$ cat config.mk
export PLATFORM = ihp-sg13g2
export DESIGN_NAME = event_report_scheduler
export DESIGN_NICKNAME = d
export VERILOG_FILES = /design/src/rtl/event_report_scheduler.sv
export SDC_FILE = /design/constraint.sdc
export NUM_CORES = 1
export LEC_CHECK = 0
export ABC_AREA = 1
export BUFFER_PORTS_ARGS = -buffer_cell sg13g2_buf_2
export CAP_MARGIN = 10
export CORE_ASPECT_RATIO = 0.6
export CORE_MARGIN = 20
export CORE_UTILIZATION = 40
export CTS_CLUSTER_DIAMETER = 200
export DETAILED_ROUTE_END_ITERATION = 12
export HOLD_SLACK_MARGIN = 0.02
export PLACE_DENSITY = 0.62
export SLEW_MARGIN = 15
export SYNTH_ARGS = -nofsm -noshare
export SYNTH_HDL_FRONTEND = slang
export SYNTH_SLANG_ARGS = --single-unit
$ cat constraint.sdc
create_clock -name clock -period 2 [get_ports clock]
set_input_delay 0.4 -clock clock [delete_from_list [all_inputs] [get_ports clock]]
set_output_delay 0.4 -clock clock [all_outputs]
set_load 0.01 [all_outputs]
$ cat src/rtl/event_report_scheduler.sv
// event_report_scheduler
// Collects rising-edge events from up to four detector channels and timestamps
// each one with a prescaled 16-bit tick counter. A round-robin arbiter then
// serialises the reports as byte packets over a valid/ready UART-style
// interface: header, timestamp high, timestamp low.
// Optional feature macro: REPORT_CHECKSUM_EN appends an XOR checksum byte,
// which makes each packet four bytes long.
module event_report_scheduler #(
  parameter int NCH      = 4,
  parameter int PRESCALE = 100
) (
  input  logic           clock,
  input  logic           reset,
  input  logic [NCH-1:0] eventDetected,
  output logic [7:0]     tx_data,
  output logic           tx_valid,
  input  logic           tx_ready,
  output logic           busy
);

  localparam logic [15:0] PRESC_MAX = 16'(PRESCALE - 1);
  localparam logic [1:0]  LAST_RST  = 2'(NCH - 1);

`ifdef REPORT_CHECKSUM_EN
  typedef enum logic [2:0] {
    ST_IDLE = 3'd0,
    ST_HDR  = 3'd1,
    ST_TSH  = 3'd2,
    ST_TSL  = 3'd3,
    ST_CHK  = 3'd4
  } state_t;
`else
  typedef enum logic [2:0] {
    ST_IDLE = 3'd0,
    ST_HDR  = 3'd1,
    ST_TSH  = 3'd2,
    ST_TSL  = 3'd3
  } state_t;
`endif

  // Header byte: fixed 101 marker, overflow flag, two zero bits, channel id.
  function automatic logic [7:0] hdr_byte(input logic ovf, input logic [1:0] ch);
    return {3'b101, ovf, 2'b00, ch};
  endfunction

`ifdef REPORT_CHECKSUM_EN
  // Packet checksum: XOR of the three preceding bytes.
  function automatic logic [7:0] xor_sum(input logic [7:0] a,
                                         input logic [7:0] b,
                                         input logic [7:0] c);
    return a ^ b ^ c;
  endfunction
`endif

  // Round-robin pick: search begins one past the last granted channel.
  // Returns {found, channel}.
  function automatic logic [2:0] rr_pick(input logic [NCH-1:0] pend,
                                         input logic [1:0]     last_g);
    logic       found;
    logic [1:0] win;
    logic [1:0] idx;
    found = 1'b0;
    win   = 2'b00;
    for (int i = 1; i <= NCH; i++) begin
      idx = 2'((int'(last_g) + i) % NCH);
      if (!found && pend[idx]) begin
        found = 1'b1;
        win   = idx;
      end else begin
        found = found;
      end
    end
    return {found, win};
  endfunction

  // Timestamp generation
  logic [15:0] presc_q, presc_d;
  logic [15:0] ts_cnt_q, ts_cnt_d;

  // Edge detection
  logic [NCH-1:0] evt_hist_q, evt_hist_d;
  logic [NCH-1:0] det_s;

  // Per-channel pending state
  logic [NCH-1:0] pending_q, pending_d;
  logic [NCH-1:0] ovf_q, ovf_d;
  logic [15:0]    ts_q [NCH];
  logic [15:0]    ts_d [NCH];

  // Arbitration and packet state
  state_t      state_q, state_d;
  logic [1:0]  last_q, last_d;
  logic [15:0] ts_sh_q, ts_sh_d;
  logic        ovf_sh_q, ovf_sh_d;
  logic [7:0]  tx_data_q, tx_data_d;
  logic        tx_valid_q, tx_valid_d;
  logic        busy_q, busy_d;

  logic [2:0]  pick_s;
  logic        grant_s;
  logic [1:0]  grant_idx_s;
  logic        xfer_s;

  assign tx_data  = tx_data_q;
  assign tx_valid = tx_valid_q;
  assign busy     = busy_q;

  assign det_s       = eventDetected & ~evt_hist_q;
  assign pick_s      = rr_pick(pending_q, last_q);
  assign grant_s     = (state_q == ST_IDLE) && pick_s[2];
  assign grant_idx_s = pick_s[1:0];
  assign xfer_s      = tx_valid_q & tx_ready;

  // Prescaler divides the clock; the timestamp wraps naturally at 16 bits.
  always_comb begin
    presc_d  = presc_q;
    ts_cnt_d = ts_cnt_q;
    if (presc_q == PRESC_MAX) begin
      presc_d  = 16'h0000;
      ts_cnt_d = ts_cnt_q + 16'h0001;
    end else begin
      presc_d  = presc_q + 16'h0001;
    end
  end

  // Previous-edge history of the event lines.
  always_comb begin
    evt_hist_d = eventDetected;
  end

  // Pending/overflow/timestamp update. A grant and a new event on the same
  // channel at the same edge start a fresh report instead of flagging overflow.
  always_comb begin
    pending_d = pending_q;
    ovf_d     = ovf_q;
    ts_d      = ts_q;
    for (int c = 0; c < NCH; c++) begin
      if (grant_s && (int'(grant_idx_s) == c)) begin
        if (det_s[c]) begin
          pending_d[c] = 1'b1;
          ovf_d[c]     = 1'b0;
          ts_d[c]      = ts_cnt_q;
        end else begin
          pending_d[c] = 1'b0;
          ovf_d[c]     = 1'b0;
        end
      end else if (det_s[c]) begin
        if (pending_q[c]) begin
          ovf_d[c] = 1'b1;
        end else begin
          pending_d[c] = 1'b1;
          ts_d[c]      = ts_cnt_q;
        end
      end else begin
        pending_d[c] = pending_q[c];
      end
    end
  end

  // Packet FSM: next state, shadow capture and registered output bytes.
  always_comb begin
    state_d    = state_q;
    last_d     = last_q;
    ts_sh_d    = ts_sh_q;
    ovf_sh_d   = ovf_sh_q;
    tx_data_d  = tx_data_q;
    tx_valid_d = tx_valid_q;
    case (state_q)
      ST_IDLE: begin
        if (grant_s) begin
          state_d    = ST_HDR;
          last_d     = grant_idx_s;
          ts_sh_d    = ts_q[grant_idx_s];
          ovf_sh_d   = ovf_q[grant_idx_s];
          tx_valid_d = 1'b1;
          tx_data_d  = hdr_byte(ovf_q[grant_idx_s], grant_idx_s);
        end else begin
          tx_valid_d = 1'b0;
          tx_data_d  = 8'h00;
        end
      end
      ST_HDR: begin
        if (xfer_s) begin
          state_d   = ST_TSH;
          tx_data_d = ts_sh_q[15:8];
        end else begin
          state_d = ST_HDR;
        end
      end
      ST_TSH: begin
        if (xfer_s) begin
          state_d   = ST_TSL;
          tx_data_d = ts_sh_q[7:0];
        end else begin
          state_d = ST_TSH;
        end
      end
      ST_TSL: begin
        if (xfer_s) begin
`ifdef REPORT_CHECKSUM_EN
          state_d   = ST_CHK;
          tx_data_d = xor_sum(hdr_byte(ovf_sh_q, last_q), ts_sh_q[15:8], ts_sh_q[7:0]);
`else
          state_d    = ST_IDLE;
          tx_valid_d = 1'b0;
          tx_data_d  = 8'h00;
`endif
        end else begin
          state_d = ST_TSL;
        end
      end
`ifdef REPORT_CHECKSUM_EN
      ST_CHK: begin
        if (xfer_s) begin
          state_d    = ST_IDLE;
          tx_valid_d = 1'b0;
          tx_data_d  = 8'h00;
        end else begin
          state_d = ST_CHK;
        end
      end
`endif
      default: begin
        state_d    = ST_IDLE;
        tx_valid_d = 1'b0;
        tx_data_d  = 8'h00;
      end
    endcase
    busy_d = (state_d != ST_IDLE);
  end

  // Timestamp and prescaler registers.
  always_ff @(posedge clock or negedge reset) begin
    if (!reset) begin
      presc_q  <= 16'h0000;
      ts_cnt_q <= 16'h0000;
    end else begin
      presc_q  <= presc_d;
      ts_cnt_q <= ts_cnt_d;
    end
  end

  // Edge-detector history register.
  always_ff @(posedge clock or negedge reset) begin
    if (!reset) begin
      evt_hist_q <= '0;
    end else begin
      evt_hist_q <= evt_hist_d;
    end
  end

  // Per-channel pending, overflow and captured timestamp registers.
  always_ff @(posedge clock or negedge reset) begin
    if (!reset) begin
      pending_q <= '0;
      ovf_q     <= '0;
      for (int c = 0; c < NCH; c++) begin
        ts_q[c] <= 16'h0000;
      end
    end else begin
      pending_q <= pending_d;
      ovf_q     <= ovf_d;
      for (int c = 0; c < NCH; c++) begin
        ts_q[c] <= ts_d[c];
      end
    end
  end

  // FSM state, shadow and output registers; reset abandons any packet.
  always_ff @(posedge clock or negedge reset) begin
    if (!reset) begin
      state_q    <= ST_IDLE;
      last_q     <= LAST_RST;
      ts_sh_q    <= 16'h0000;
      ovf_sh_q   <= 1'b0;
      tx_data_q  <= 8'h00;
      tx_valid_q <= 1'b0;
      busy_q     <= 1'b0;
    end else begin
      state_q    <= state_d;
      last_q     <= last_d;
      ts_sh_q    <= ts_sh_d;
      ovf_sh_q   <= ovf_sh_d;
      tx_data_q  <= tx_data_d;
      tx_valid_q <= tx_valid_d;
      busy_q     <= busy_d;
    end
  end

endmodule

# Word-level counts from Yosys, hierarchy flattened
# Cells that the tools add are included.
# Widths: inputs -> output; s select.
[totals]
reg_bits = 139
input_bits = 7
wordCells = 161
[classes]
addsub = 6
magnitude_cmp = 6
n_eq_ne = 14
n_mux = 75
bitwise_logic = 5
n_reduce_logical = 34
[op_table]
columns = ["op", "n"]
rows = [
  ["$mux 16", 19],
  ["$mux 1", 36],
  ["$add 16x1->16 const B", 2],
  ["$bmux 16 s2", 1],
  ["$mux 8", 4],
  ["$pmux 8 s4", 1],
  ["$reduce_and 2->1", 10],
  ["$eq 16x7->1 const B", 1],
  ["$reduce_bool 2->1", 8],
  ["$lt 2x3->1 const B", 5],
  ["$mux 2", 6],
  ["$pmux 3 s4", 1],
  ["$bmux 1 s2", 5],
  ["$logic_and 1x1->1", 8],
  ["$ne 2x1->1 const B", 4],
  ["$eq 3x2->1 const B", 2],
  ["$ne 2x2->1 const B", 3],
  ["$add 2x1->2 const B", 2],
  ["$add 2x2->2 const B", 2],
  ["$and 4x4->4", 1],
  ["$eq 2x2->1 const B", 2],
  ["$not 4->4", 1],
  ["$eq 3x1->1 const B", 1],
  ["$ge 3x3->1 const B", 1],
  ["12 further kinds", 14],
]

# Logic depth before layout (Yosys ltp)
# Gate-level depths: netlist of the first run.
[depth]
word_depth = 17
depth_mapped = 18
depth_no_buf = 16

# Least setup slack after synthesis of the first run
# OpenSTA, ideal clock, no wires.
[synth_path]
path_kind = "reg-to-reg"
startpoint = "register last_q[0]"
endpoint = "register ts_q[34] in the netlist's numbering"
arrival_ps = 1328
t_required_ps = 1873
path_slack_ps = 544
stages_incl_launch_ff = 14
n_path_buf = 2
synth_period_minus_slack_ps = 1456
cell_sequence = "dfrbpq_1 buf_16 xnor2_1 nor2_2 nor2_2 nand2_2 nand3_1 nand2_2 nor2_2 inv_4 o21ai_1 nand2_2 buf_8 o21ai_1"
[synth_between]
elab_chain_len = 17
elab_cells_between_ends = 32
classes_between = "add/sub: 4; eq/ne: 2; mux: 17; reduce/logical: 9"
[synth_rtl]
columns = ["item", "line_no", "text"]
rows = [
  ["from (decl)", "92", "logic [1:0] last_q, last_d;"],
  ["from (signal assigned)", "281", "last_q <= last_d;"],
  ["$add 2x1->2", "65", "idx = 2'((int'(last_g) + i) % NCH);"],
  ["$bmux 1 s2", "66", "if (!found && pend[idx]) begin"],
  ["$mux 1 (not written as such)", "66", ""],
  ["$mux 1", "66", ""],
  ["$logic_not 1->1", "66", ""],
  ["$logic_and 1x1->1", "66", ""],
  ["$mux 1", "66", ""],
  ["$logic_not 1->1", "66", ""],
  ["$logic_and 1x1->1", "66", ""],
  ["$mux 1", "66", ""],
  ["$logic_not 1->1", "66", ""],
  ["$logic_and 1x1->1", "66", ""],
  ["$mux 2 or $mux 1 (tied branches)", "66", ""],
  ["$eq 2x2->1 or $logic_and 1x1->1 (tied branches)", "138, 110", ""],
  ["$logic_and 1x1->1 (*)", "138", "if (grant_s && (int'(grant_idx_s) == c)) begin"],
  ["$ne 2x1->1 (no line)", "-", ""],
  ["$reduce_and 2->1 (no line)", "-", ""],
  ["to (signal, indexed assignment)", "264", "ts_q[c] <= ts_d[c];"],
  ["to (decl)", "87", "logic [15:0] ts_q [NCH];"],
]
# Every way passes the cells marked *; elsewhere a longest branch is shown, timed or not. The select of a mux whose other input is x is not followed.
# A chain may end at the register's enable or synchronous reset.

# Final worst setup path of the first run
[layout_path]
startpoint = "register last_q[1]"
endpoint = "register ts_q[11] in the netlist's numbering"
[layout_between]
elab_chain_len = 17
elab_cells_between_ends = 32
classes_between = "add/sub: 4; eq/ne: 2; mux: 17; reduce/logical: 9"
[layout_rtl]
columns = ["item", "line_no"]
rows = [
  ["$add 2x1->2", "65"],
  ["$bmux 1 s2", "66"],
  ["$mux 1 (not written as such)", "66"],
  ["$mux 1", "66"],
  ["$logic_not 1->1", "66"],
  ["$logic_and 1x1->1", "66"],
  ["$mux 1", "66"],
  ["$logic_not 1->1", "66"],
  ["$logic_and 1x1->1", "66"],
  ["$mux 1", "66"],
  ["$logic_not 1->1", "66"],
  ["$logic_and 1x1->1", "66"],
  ["$mux 2 or $mux 1 (tied branches)", "66"],
  ["$eq 2x1->1 or $logic_and 1x1->1 (tied branches)", "138, 110"],
  ["$logic_and 1x1->1 (*)", "138"],
  ["$ne 2x1->1 (no line)", "-"],
  ["$reduce_and 2->1 (no line)", "-"],
]
# Marked as above.

==> results of run 1 <==
## metrics by stage
step | area [um2] | hold slack [ns] | setup WS [ns] | total power (uW)
floorplan | 11500 | 0.260 | 0.544 | 5710
global placement | 11800 | 0.270 | 0.157 | 6270
detailed placement | 11800 | 0.275 | 0.121 | 6320
CTS | 13300 | 0.107 | 0.102 | 9720
global route | 13300 | 0.0923 | 0.00242 | 10100
finish | 13300 | 0.126 | 0.203 | 9710
## power by group
part,internal [uW],switching (uW)
clock,2380,1010
sequential,4220,148
combinational,597,1350
## worst reg2reg max path, delay by kind of cell (launching register included)
family          cells  stage delay [ns]
simple gates        7             0.75
flops               1             0.27
compound gates      2             0.26
buf+inv             2             0.23
xor+xnor            1             0.16
## worst min path at each step
stage / startpoint / endpoint / slack (ns)
2_1_floorplan: presc_q[8] / presc_q[8] / 0.26
3_3_place_gp: presc_q[14] / presc_q[14] / 0.27
3_5_place_dp: ts_cnt_q[14] / ts_cnt_q[14] / 0.28
4_1_cts: eventDetected[2] / evt_hist_q[2] / 0.11
5_1_grt: eventDetected[2] / evt_hist_q[2] / 0.09
6_report: eventDetected[2] / evt_hist_q[2] / 0.13
## kinds of logic (layout without fill, tap and decap cells)
family | count (synthesis) | in the layout | synth area share
AO/OA/AOI/OAI | 142 | 142 | 0.114
buffers and inverters | 78 | 198 | 0.0602
XOR/XNOR | 31 | 31 | 0.0392
AND/OR/NAND/NOR | 272 | 272 | 0.198
flip-flops | 138 | 138 | 0.588
## cell usage after synthesis (6+ instances only)
| cell type | count |
|---|---|
| a21oi_1 | 64 |
| buf_4 | 9 |
| dfrbpq_1 | 138 |
| inv_1 | 51 |
| nand2_1 | 139 |
| nand2_2 | 28 |
| nand2b_1 | 6 |
| nand3_1 | 15 |
| nor2_1 | 36 |
| nor2_2 | 16 |
| nor2b_1 | 15 |
| o21ai_1 | 72 |
| xnor2_1 | 28 |
## registers in the layout (all words and copies together) (netlist names), 2 cells and up
signal,flops
ts_q,64
evt_hist_q,4
state_q,2
presc_q,16
pending_q,4
last_q,2
ts_cnt_q,16
tx_data,8
ovf_q,4
ts_sh_q,16
## layer usage
layer	wire length, um	track usage	up-vias
Metal1	-	-	2484
Metal2	9480	0.137	2255
Metal3	10500	0.120	80
Metal4	454	0	4
Metal5	29	0	-
## timing repair
| item | CTS | global route |
|---|---|---|
| setup endpoints to repair | 0 | 27 |
| endpoints found under the hold margin | 0 | 0 |
| gates resized for setup | 0 | 3 |
## final cells by class
cell class                      instances  area share
Timing Repair Buffer                   85      0.0497
Clock buffer                           49       0.113
Multi-Input combinational cell        445       0.303
Sequential cell                       138       0.507
Inverter                               54      0.0238
Clock inverter                         10     0.00408
## layout by cell type (no fill, tap or decap), types with 3 or more instances in the layout
| cell | count |
|---|---|
| nand2_1 | 139 |
| dfrbpq_1 | 137 |
| o21ai_1 | 72 |
| a21oi_1 | 64 |
| buf_1 | 63 |
| inv_1 | 61 |
| nor2_1 | 36 |
| buf_8 | 33 |
| nand2_2 | 28 |
| xnor2_1 | 28 |
| buf_2 | 21 |
| nor2_2 | 16 |
| buf_16 | 16 |
| nand3_1 | 15 |
| nor2b_1 | 15 |
| nand2b_1 | 6 |
| nand4_1 | 5 |
| nor3_1 | 5 |
| nor3_2 | 3 |
| xor2_1 | 3 |
| a22oi_1 | 3 |
==> results.cfg, run 1 <==
[grt]
antenna_found_initial = 0
grt_usage = 0.0640
first_global_vias = 5067
grt_pass1_wl_mm = 32.8
grt_overflow = 0
grt_max_degree = 17

[sta]
skew_ns = 0.00818
fmax_mhz = 557
final_max_slew_viol_count = 0
drv_fanout = 1
setup_viol = 0
fin_crit_ns = 1.80
relSlewSlack = 0.894
rsz0062_at_grt = no
worst_pin_slew_ns = 0.265
tns_ns = 0
report.final.hold_viol_count = 0
finalCritPeriodShare = 0.898

[logic_synthesis]
syn_inst = 661
dominantRegCellSynth = dfrbpq_1
yosys_warnings = 1
syn_area_um2 = 11500
postSynthAreaPerCell_um2 = 17.4
synthTopCellsByArea = dfrbpq_1, nand2_1, o21ai_1
synth_top_area_share = 0.588
synth_nets = 668
yosys.area.top_type = dfrbpq_1
ys_ff_latch = 138
yosysSeqAreaShare = 0.588
synth.distinct_cells = 29

[setup_path]
rrSetupSlack_ns = 0.20
setup.worst_path.end = ts_q[11]
critical_path_buf_inv_count = 2
reg2reg_from = last_q[1]
required_ns = 2.23
cpPeakStageDelay_ns = 0.27
reg2reg_depth = 12
cp_top_family = simple AND/OR/NAND/NOR gates
cp-start-kind = flop
crit_start = last_q[1]
cp-end-kind = flop
arrival_ns = 2.02
reg2reg_to = ts_q[11]
path_cells = xnor2_1 > nor2_2 > nor2_2 > nand2_2 > nand3_1 > nand2_2 > nor2_2 > inv_4 > o21ai_1 > nand2_2 > buf_1 > o21ai_1
path_depth = 12
path_max_fanout = 8
crit_slowest_cell = dfrbpq_1
critical_path_class = reg2reg

[outcome]
status = finished with violations
violations = max-fanout violations

[clock_tree]
cts-root-buf = buf_8
cts_setup_buffers = 0
cts_buffers = 49
cts_sinks = 138
cts_buffer_depth = 3
cts_tree = done
clkTransAtPathRegs_ns = 0.03
cts_hold_buf = 0
clk_latency_ns = 0.37
htree_levels = 5

[detailed_routing]
antenna_left = 0
drc_errors = 0
wire_per_inst_um = 26.3
vias = 4823
first_iter_violations = 171
first_pass_iters = 4
wirelength_mm = 20.5
vias_per_cell = 6.18

[final_layout]
area_growth_pct = 16.1
drive_above_1_share = 0.163
layout.nets = 780
multi_input_area_um2 = 4040
utilization = 0.475
fin_cells = 781
seq_area_um2 = 6760
antennaDiodeCount = 0
fillers = 1609

[die]
initial_core_util = 0.409
die_area_um2 = 44300
core-area_um2 = 28100
row_count = 34
die_x_um = 259
pin_count = 17
n_tap_cell = 0
fp.dieH_um = 171

[place]
place.gp.congestion = 0.456
hpwlAfterDp_mm = 15.5
port_buffers = 16
dp.cells = 722

[hold_path]
hold_class = in2reg
hold_depth = 1

[power_and_ir_drop]
p_leak_uw = 1.01
p_per_area_nw_per_um2 = 728
peakVddDrop_v = 0.00803

[run]
cap_violations = 0
(Power assumes the default switching activity.)
==> run 2: changes to the inputs <==
Settings changed: CORE_UTILIZATION 40 to 60, PLACE_DENSITY 0.62 to 0.86.
==> run 2 against run 1 <==
Against the previous run: the flow still finishes with violations (max-fanout violations); sequential cell count is the same; final area is essentially flat; critical endpoint is now ts_sh_q[15]; maximum frequency shrank 4.9%; cell count shrank 0.51%; register-to-register slack lost 0.09 ns; clock-buffer cell count is the same; combinational power grew 9.8%; non-clock buffer count shrank 4.
==> results.cfg, run 2 (same netlist as run 1, synthesis figures left out) <==
[power_and_ir_drop]
p_per_area_nw_per_um2 = 744
p_leak_uw = 0.412
peakVddDrop_v = 0.00930

[final_layout]
seq_area_um2 = 6760
antennaDiodeCount = 0
top_register = ts_q
drive_above_1_share = 0.175
largest_register_ffs = 64
layout_common_cells = nand2_1, dfrbpq_1, o21ai_1, a21oi_1, inv_1
final_common_cell = nand2_1
multi_input_area_um2 = 4040
fillers = 723
utilization = 0.734
layout.nets = 776
area_growth_pct = 16.1

[setup_path]
critical_path_class = reg2reg
rrSetupSlack_ns = 0.11
crit_start = last_q[0]
cp-end-kind = flop
path_cells = inv_8 > nor2_2 > nor2_1 > nor2_2 > nor2_2 > nand2_2 > nor2_1 > inv_1 > nand2_2 > nor2_2 > buf_2 > buf_1 > buf_2 > nand2_1 > nand2_1 > a21oi_1 > a21oi_1
arrival_ns = 2.13
crit_slowest_cell = dfrbpq_2
worst_path_most_repeated_cell = nor2_2
cpPeakStageDelay_ns = 0.26
cp_top_family = simple AND/OR/NAND/NOR gates
required_ns = 2.24
reg2reg_from = last_q[0]
critical_path_buf_inv_count = 5
cp-start-kind = flop
path_max_fanout = 8

[grt]
grt_usage = 0.0945
grt_max_degree = 17
antenna_found_initial = 0
grt_overflow = 0
first_global_vias = 5196
grt_pass1_wl_mm = 35.4

[detailed_routing]
wire_per_inst_um = 29.2
vias = 5195
drc_errors = 0
first_pass_iters = 4
antenna_left = 0
vias_per_cell = 6.69
first_iter_violations = 359
wirelength_mm = 22.7

[sta]
report.final.hold_viol_count = 0
drv_fanout = 1
finalCritPeriodShare = 0.944
rsz0062_at_grt = no
skew_ns = 0.00802
tns_ns = 0
worst_slack_ns = 0.111
setup_viol = 0
whs_ns = 0.128
relSlewSlack = 0.844
fmax_mhz = 529
fin_crit_ns = 1.89
final_max_slew_viol_count = 0
worst_pin_slew_ns = 0.391

[place]
place_ws_ns = 0.0965
place.gp.congestion = 0.461
port_buffers = 16
hpwlAfterDp_mm = 15.1

[clock_tree]
cts_buffer_depth = 3
cts-root-buf = buf_8
cts_sinks = 138
cts_buffers = 49
clkTransAtPathRegs_ns = 0.02
htree_levels = 5
clk_latency_ns = 0.37
cts_tree = done
cts_hold_buf = 0

[hold_path]
worstHoldStart = eventDetected[3]
hold_class = in2reg

[die]
fp.dieH_um = 147
die_area_um2 = 32200
die_x_um = 219
row_count = 27
n_tap_cell = 0
core-area_um2 = 18200
initial_core_util = 0.632
pin_count = 17

[outcome]
violations = max-fanout violations
status = finished with violations

[run]
cap_violations = 0
==> run 2: final timing paths <==
kind | to | cells past startpoint
setup / recovery | ts_sh_q[15] | 17
max in group asynchronous | ts_q[2] | 3
hold / removal | evt_hist_q[3] | 1
hold reg to reg | ts_cnt_q[3] | 1
setup reg to reg | ts_sh_q[15] | 17
min in group asynchronous | ts_q[46] | 2
==> run 2: area by class of cell <==
cell class	count	area share
Clock inverter	10	0.00408
Clock buffer	49	0.113
Timing Repair Buffer	81	0.0494
Sequential cell	138	0.507
Inverter	54	0.0238
Multi-Input combinational cell	445	0.303
==> run 2: layer usage <==
layer	vias to the layer above	track usage	part of all wire	routed length, um
Metal1	2474	-	-	-
Metal2	2474	0.239	0.50	11500
Metal3	243	0.148	0.44	9950
Metal4	4	0.00236	0.056	1270
Metal5	-	0	0.00092	21
==> run 2: metrics by stage <==
step / cells / cell area (um2) / power, uW
after floorplan: 661 / 11500 / 5710
after global placement: 716 / 11700 / 6220
after detailed placement: 716 / 11700 / 6340
after CTS: 775 / 13300 / 9810
after global routing: 777 / 13300 / 10200
final: 777 / 13300 / 9930
==> run 2: where the power goes <==
part / internal [uW] / switching [uW] / total [uW]
Combinational: 648 / 1480 / 2130
Clock: 2380 / 1040 / 3420
Sequential: 4220 / 160 / 4380
==> run 2: timing repair <==
action	CTS	global route
setup endpoints to repair	3	17
setup buffers	0	2
pin swaps	0	1
gates resized for setup	1	6
==> run 2: worst reg2reg max path, delay by kind of cell, from the launching register on <==
kind                   cells  stage delay (ns)
AND/OR/NAND/NOR           10             0.82
buffers and inverters      5             0.55
flip-flops                 1             0.26
AO/OA/AOI/OAI              2             0.12
==> run 3: changes to the inputs <==
Settings changed: PLACE_DENSITY 0.86 to 0.84.
==> run 3 against run 2 <==
Against the previous run: the flow still finishes with violations (max-fanout violations); clock power about the same; register-to-register slack worse by 0.02 ns; sequential cell count stayed put; cell count increased by 0.90%; critical endpoint is now ts_q[0]; highest routed layer is now Metal4.
==> results.cfg, run 3 (same netlist as run 1, synthesis figures left out) <==
[final_layout]
fillers = 718
seq_area_um2 = 6760
antennaDiodeCount = 0
multi_input_area_um2 = 4040
top_register = ts_q
largest_register_ffs = 64
drive_above_1_share = 0.162
final_common_cell = nand2_1
layout_common_cells = nand2_1, dfrbpq_1, o21ai_1, buf_1, a21oi_1
fin_cells = 784
area_growth_pct = 16.3
postLayoutCellArea_um2 = 13400
layout.nets = 783

[detailed_routing]
wirelength_mm = 21.2
vias_per_cell = 6.34
antenna_left = 0
vias = 4968
first_pass_iters = 4
drc_errors = 0
wire_per_inst_um = 27.0
first_iter_violations = 247

[power_and_ir_drop]
peakVddDrop_v = 0.0232
p_leak_uw = 0.410
total_power_uw = 9790
p_per_area_nw_per_um2 = 733

[setup_path]
critical_path_class = reg2reg
reg2reg_depth = 12
required_ns = 2.23
reg2reg_from = last_q[1]
cp-end-kind = flop
path_max_fanout = 8
critical_path_buf_inv_count = 2
cp_top_family = simple AND/OR/NAND/NOR gates
cpPeakStageDelay_ns = 0.28
cp-start-kind = flop
crit_slowest_cell = dfrbpq_1
rrSetupSlack_ns = 0.09
reg2reg_to = ts_q[0]
path_cells = xnor2_1 > nor2_2 > nor2_2 > nand2_2 > nand3_1 > nand2_2 > nor2_2 > inv_4 > o21ai_1 > nand2_2 > buf_1 > o21ai_1
arrival_ns = 2.14

[sta]
fin_crit_ns = 1.91
drv_fanout = 1
skew_ns = 0.00884
relSlewSlack = 0.882
worst_pin_slew_ns = 0.297
tns_ns = 0
worst_slack_ns = 0.0935
report.final.hold_viol_count = 0
final_max_slew_viol_count = 0
finalCritPeriodShare = 0.953
setup_viol = 0
fmax_mhz = 525

[die]
die_x_um = 219
pin_count = 17
n_tap_cell = 0
die_area_um2 = 32200
initial_core_util = 0.632
fp.dieH_um = 147
row_count = 27
core-area_um2 = 18200

[clock_tree]
cts_buffer_depth = 3
htree_levels = 5
cts_buffers = 49
cts_sinks = 138
clkTransAtPathRegs_ns = 0.03
clk_latency_ns = 0.37
cts_tree = done
cts-root-buf = buf_8

[hold_path]
min_to = evt_hist_q[2]
hold_depth = 1
hold_class = in2reg
worstHoldStart = eventDetected[2]

[grt]
first_global_vias = 5101
grt_max_degree = 17
grt_pass1_wl_mm = 33.7
grt_overflow = 0
antenna_found_initial = 0
grt_usage = 0.0887

[place]
dp.cells = 722
place.gp.congestion = 0.463
port_buffers = 16
place_area_um2 = 11800
hpwlAfterDp_mm = 14.6
place_ws_ns = 0.0547

[outcome]
status = finished with violations
violations = max-fanout violations

[run]
cap_violations = 0
==> run 3: changes by cell type in the layout (fill, tap and decap cells not counted) <==
cell,previous run,this run
buf_1,51,66
nor3_2,4,3
buf_4,3,1
nor3_1,4,5
buf_2,27,21
==> run 3: per-stage QoR <==
step                      hold WS [ns]  utilization
after floorplan                  0.260            -
after global placement           0.269        0.647
after detailed placement         0.274        0.647
after CTS                        0.100        0.733
after global routing            0.0888        0.735
final                            0.128        0.735
==> run 3: power breakdown <==
group / switching (uW) / internal [uW] / total [uW]
sequential: 149 / 4220 / 4370
combinational: 1420 / 608 / 2030
clock: 1010 / 2380 / 3390
total: 2580 / 7210 / 9790
==> run 3: metal layers <==
layer | wire length, um | part of all wire | vias to the layer above | track usage
Metal5 | 0 | 0 | - | 0
Metal2 | 10800 | 0.51 | 2377 | 0.214
Metal1 | - | - | 2481 | -
Metal3 | 9760 | 0.46 | 110 | 0.148
Metal4 | 552 | 0.026 | 0 | 0.000694
==> run 3: cell type report <==
cell class | count | area share
multi-input cells | 445 | 0.302
flip-flops and latches | 138 | 0.506
clock inverters | 10 | 0.00407
inverters | 54 | 0.0238
clock buffers | 49 | 0.113
repair buffers | 88 | 0.0512
==> run 3: worst max-delay path by stage <==
stage / start / endpoint / cells after the start
after detailed placement: last_q[0] / ts_sh_q[14] / 14
after global routing: last_q[0] / ts_q[14] / 13
after CTS: last_q[1] / ts_sh_q[14] / 14
after global placement: last_q[0] / ts_sh_q[14] / 14
final: last_q[1] / ts_q[0] / 12
after floorplan: last_q[0] / ts_q[34] / 13
==> run 3: what timing repair did <==
item	CTS	global route
resized for setup	1	2
setup buffers	0	3
pin swaps	0	0
endpoints found under the setup margin	1	11
hold endpoints to repair	0	0
hold buffers	0	0
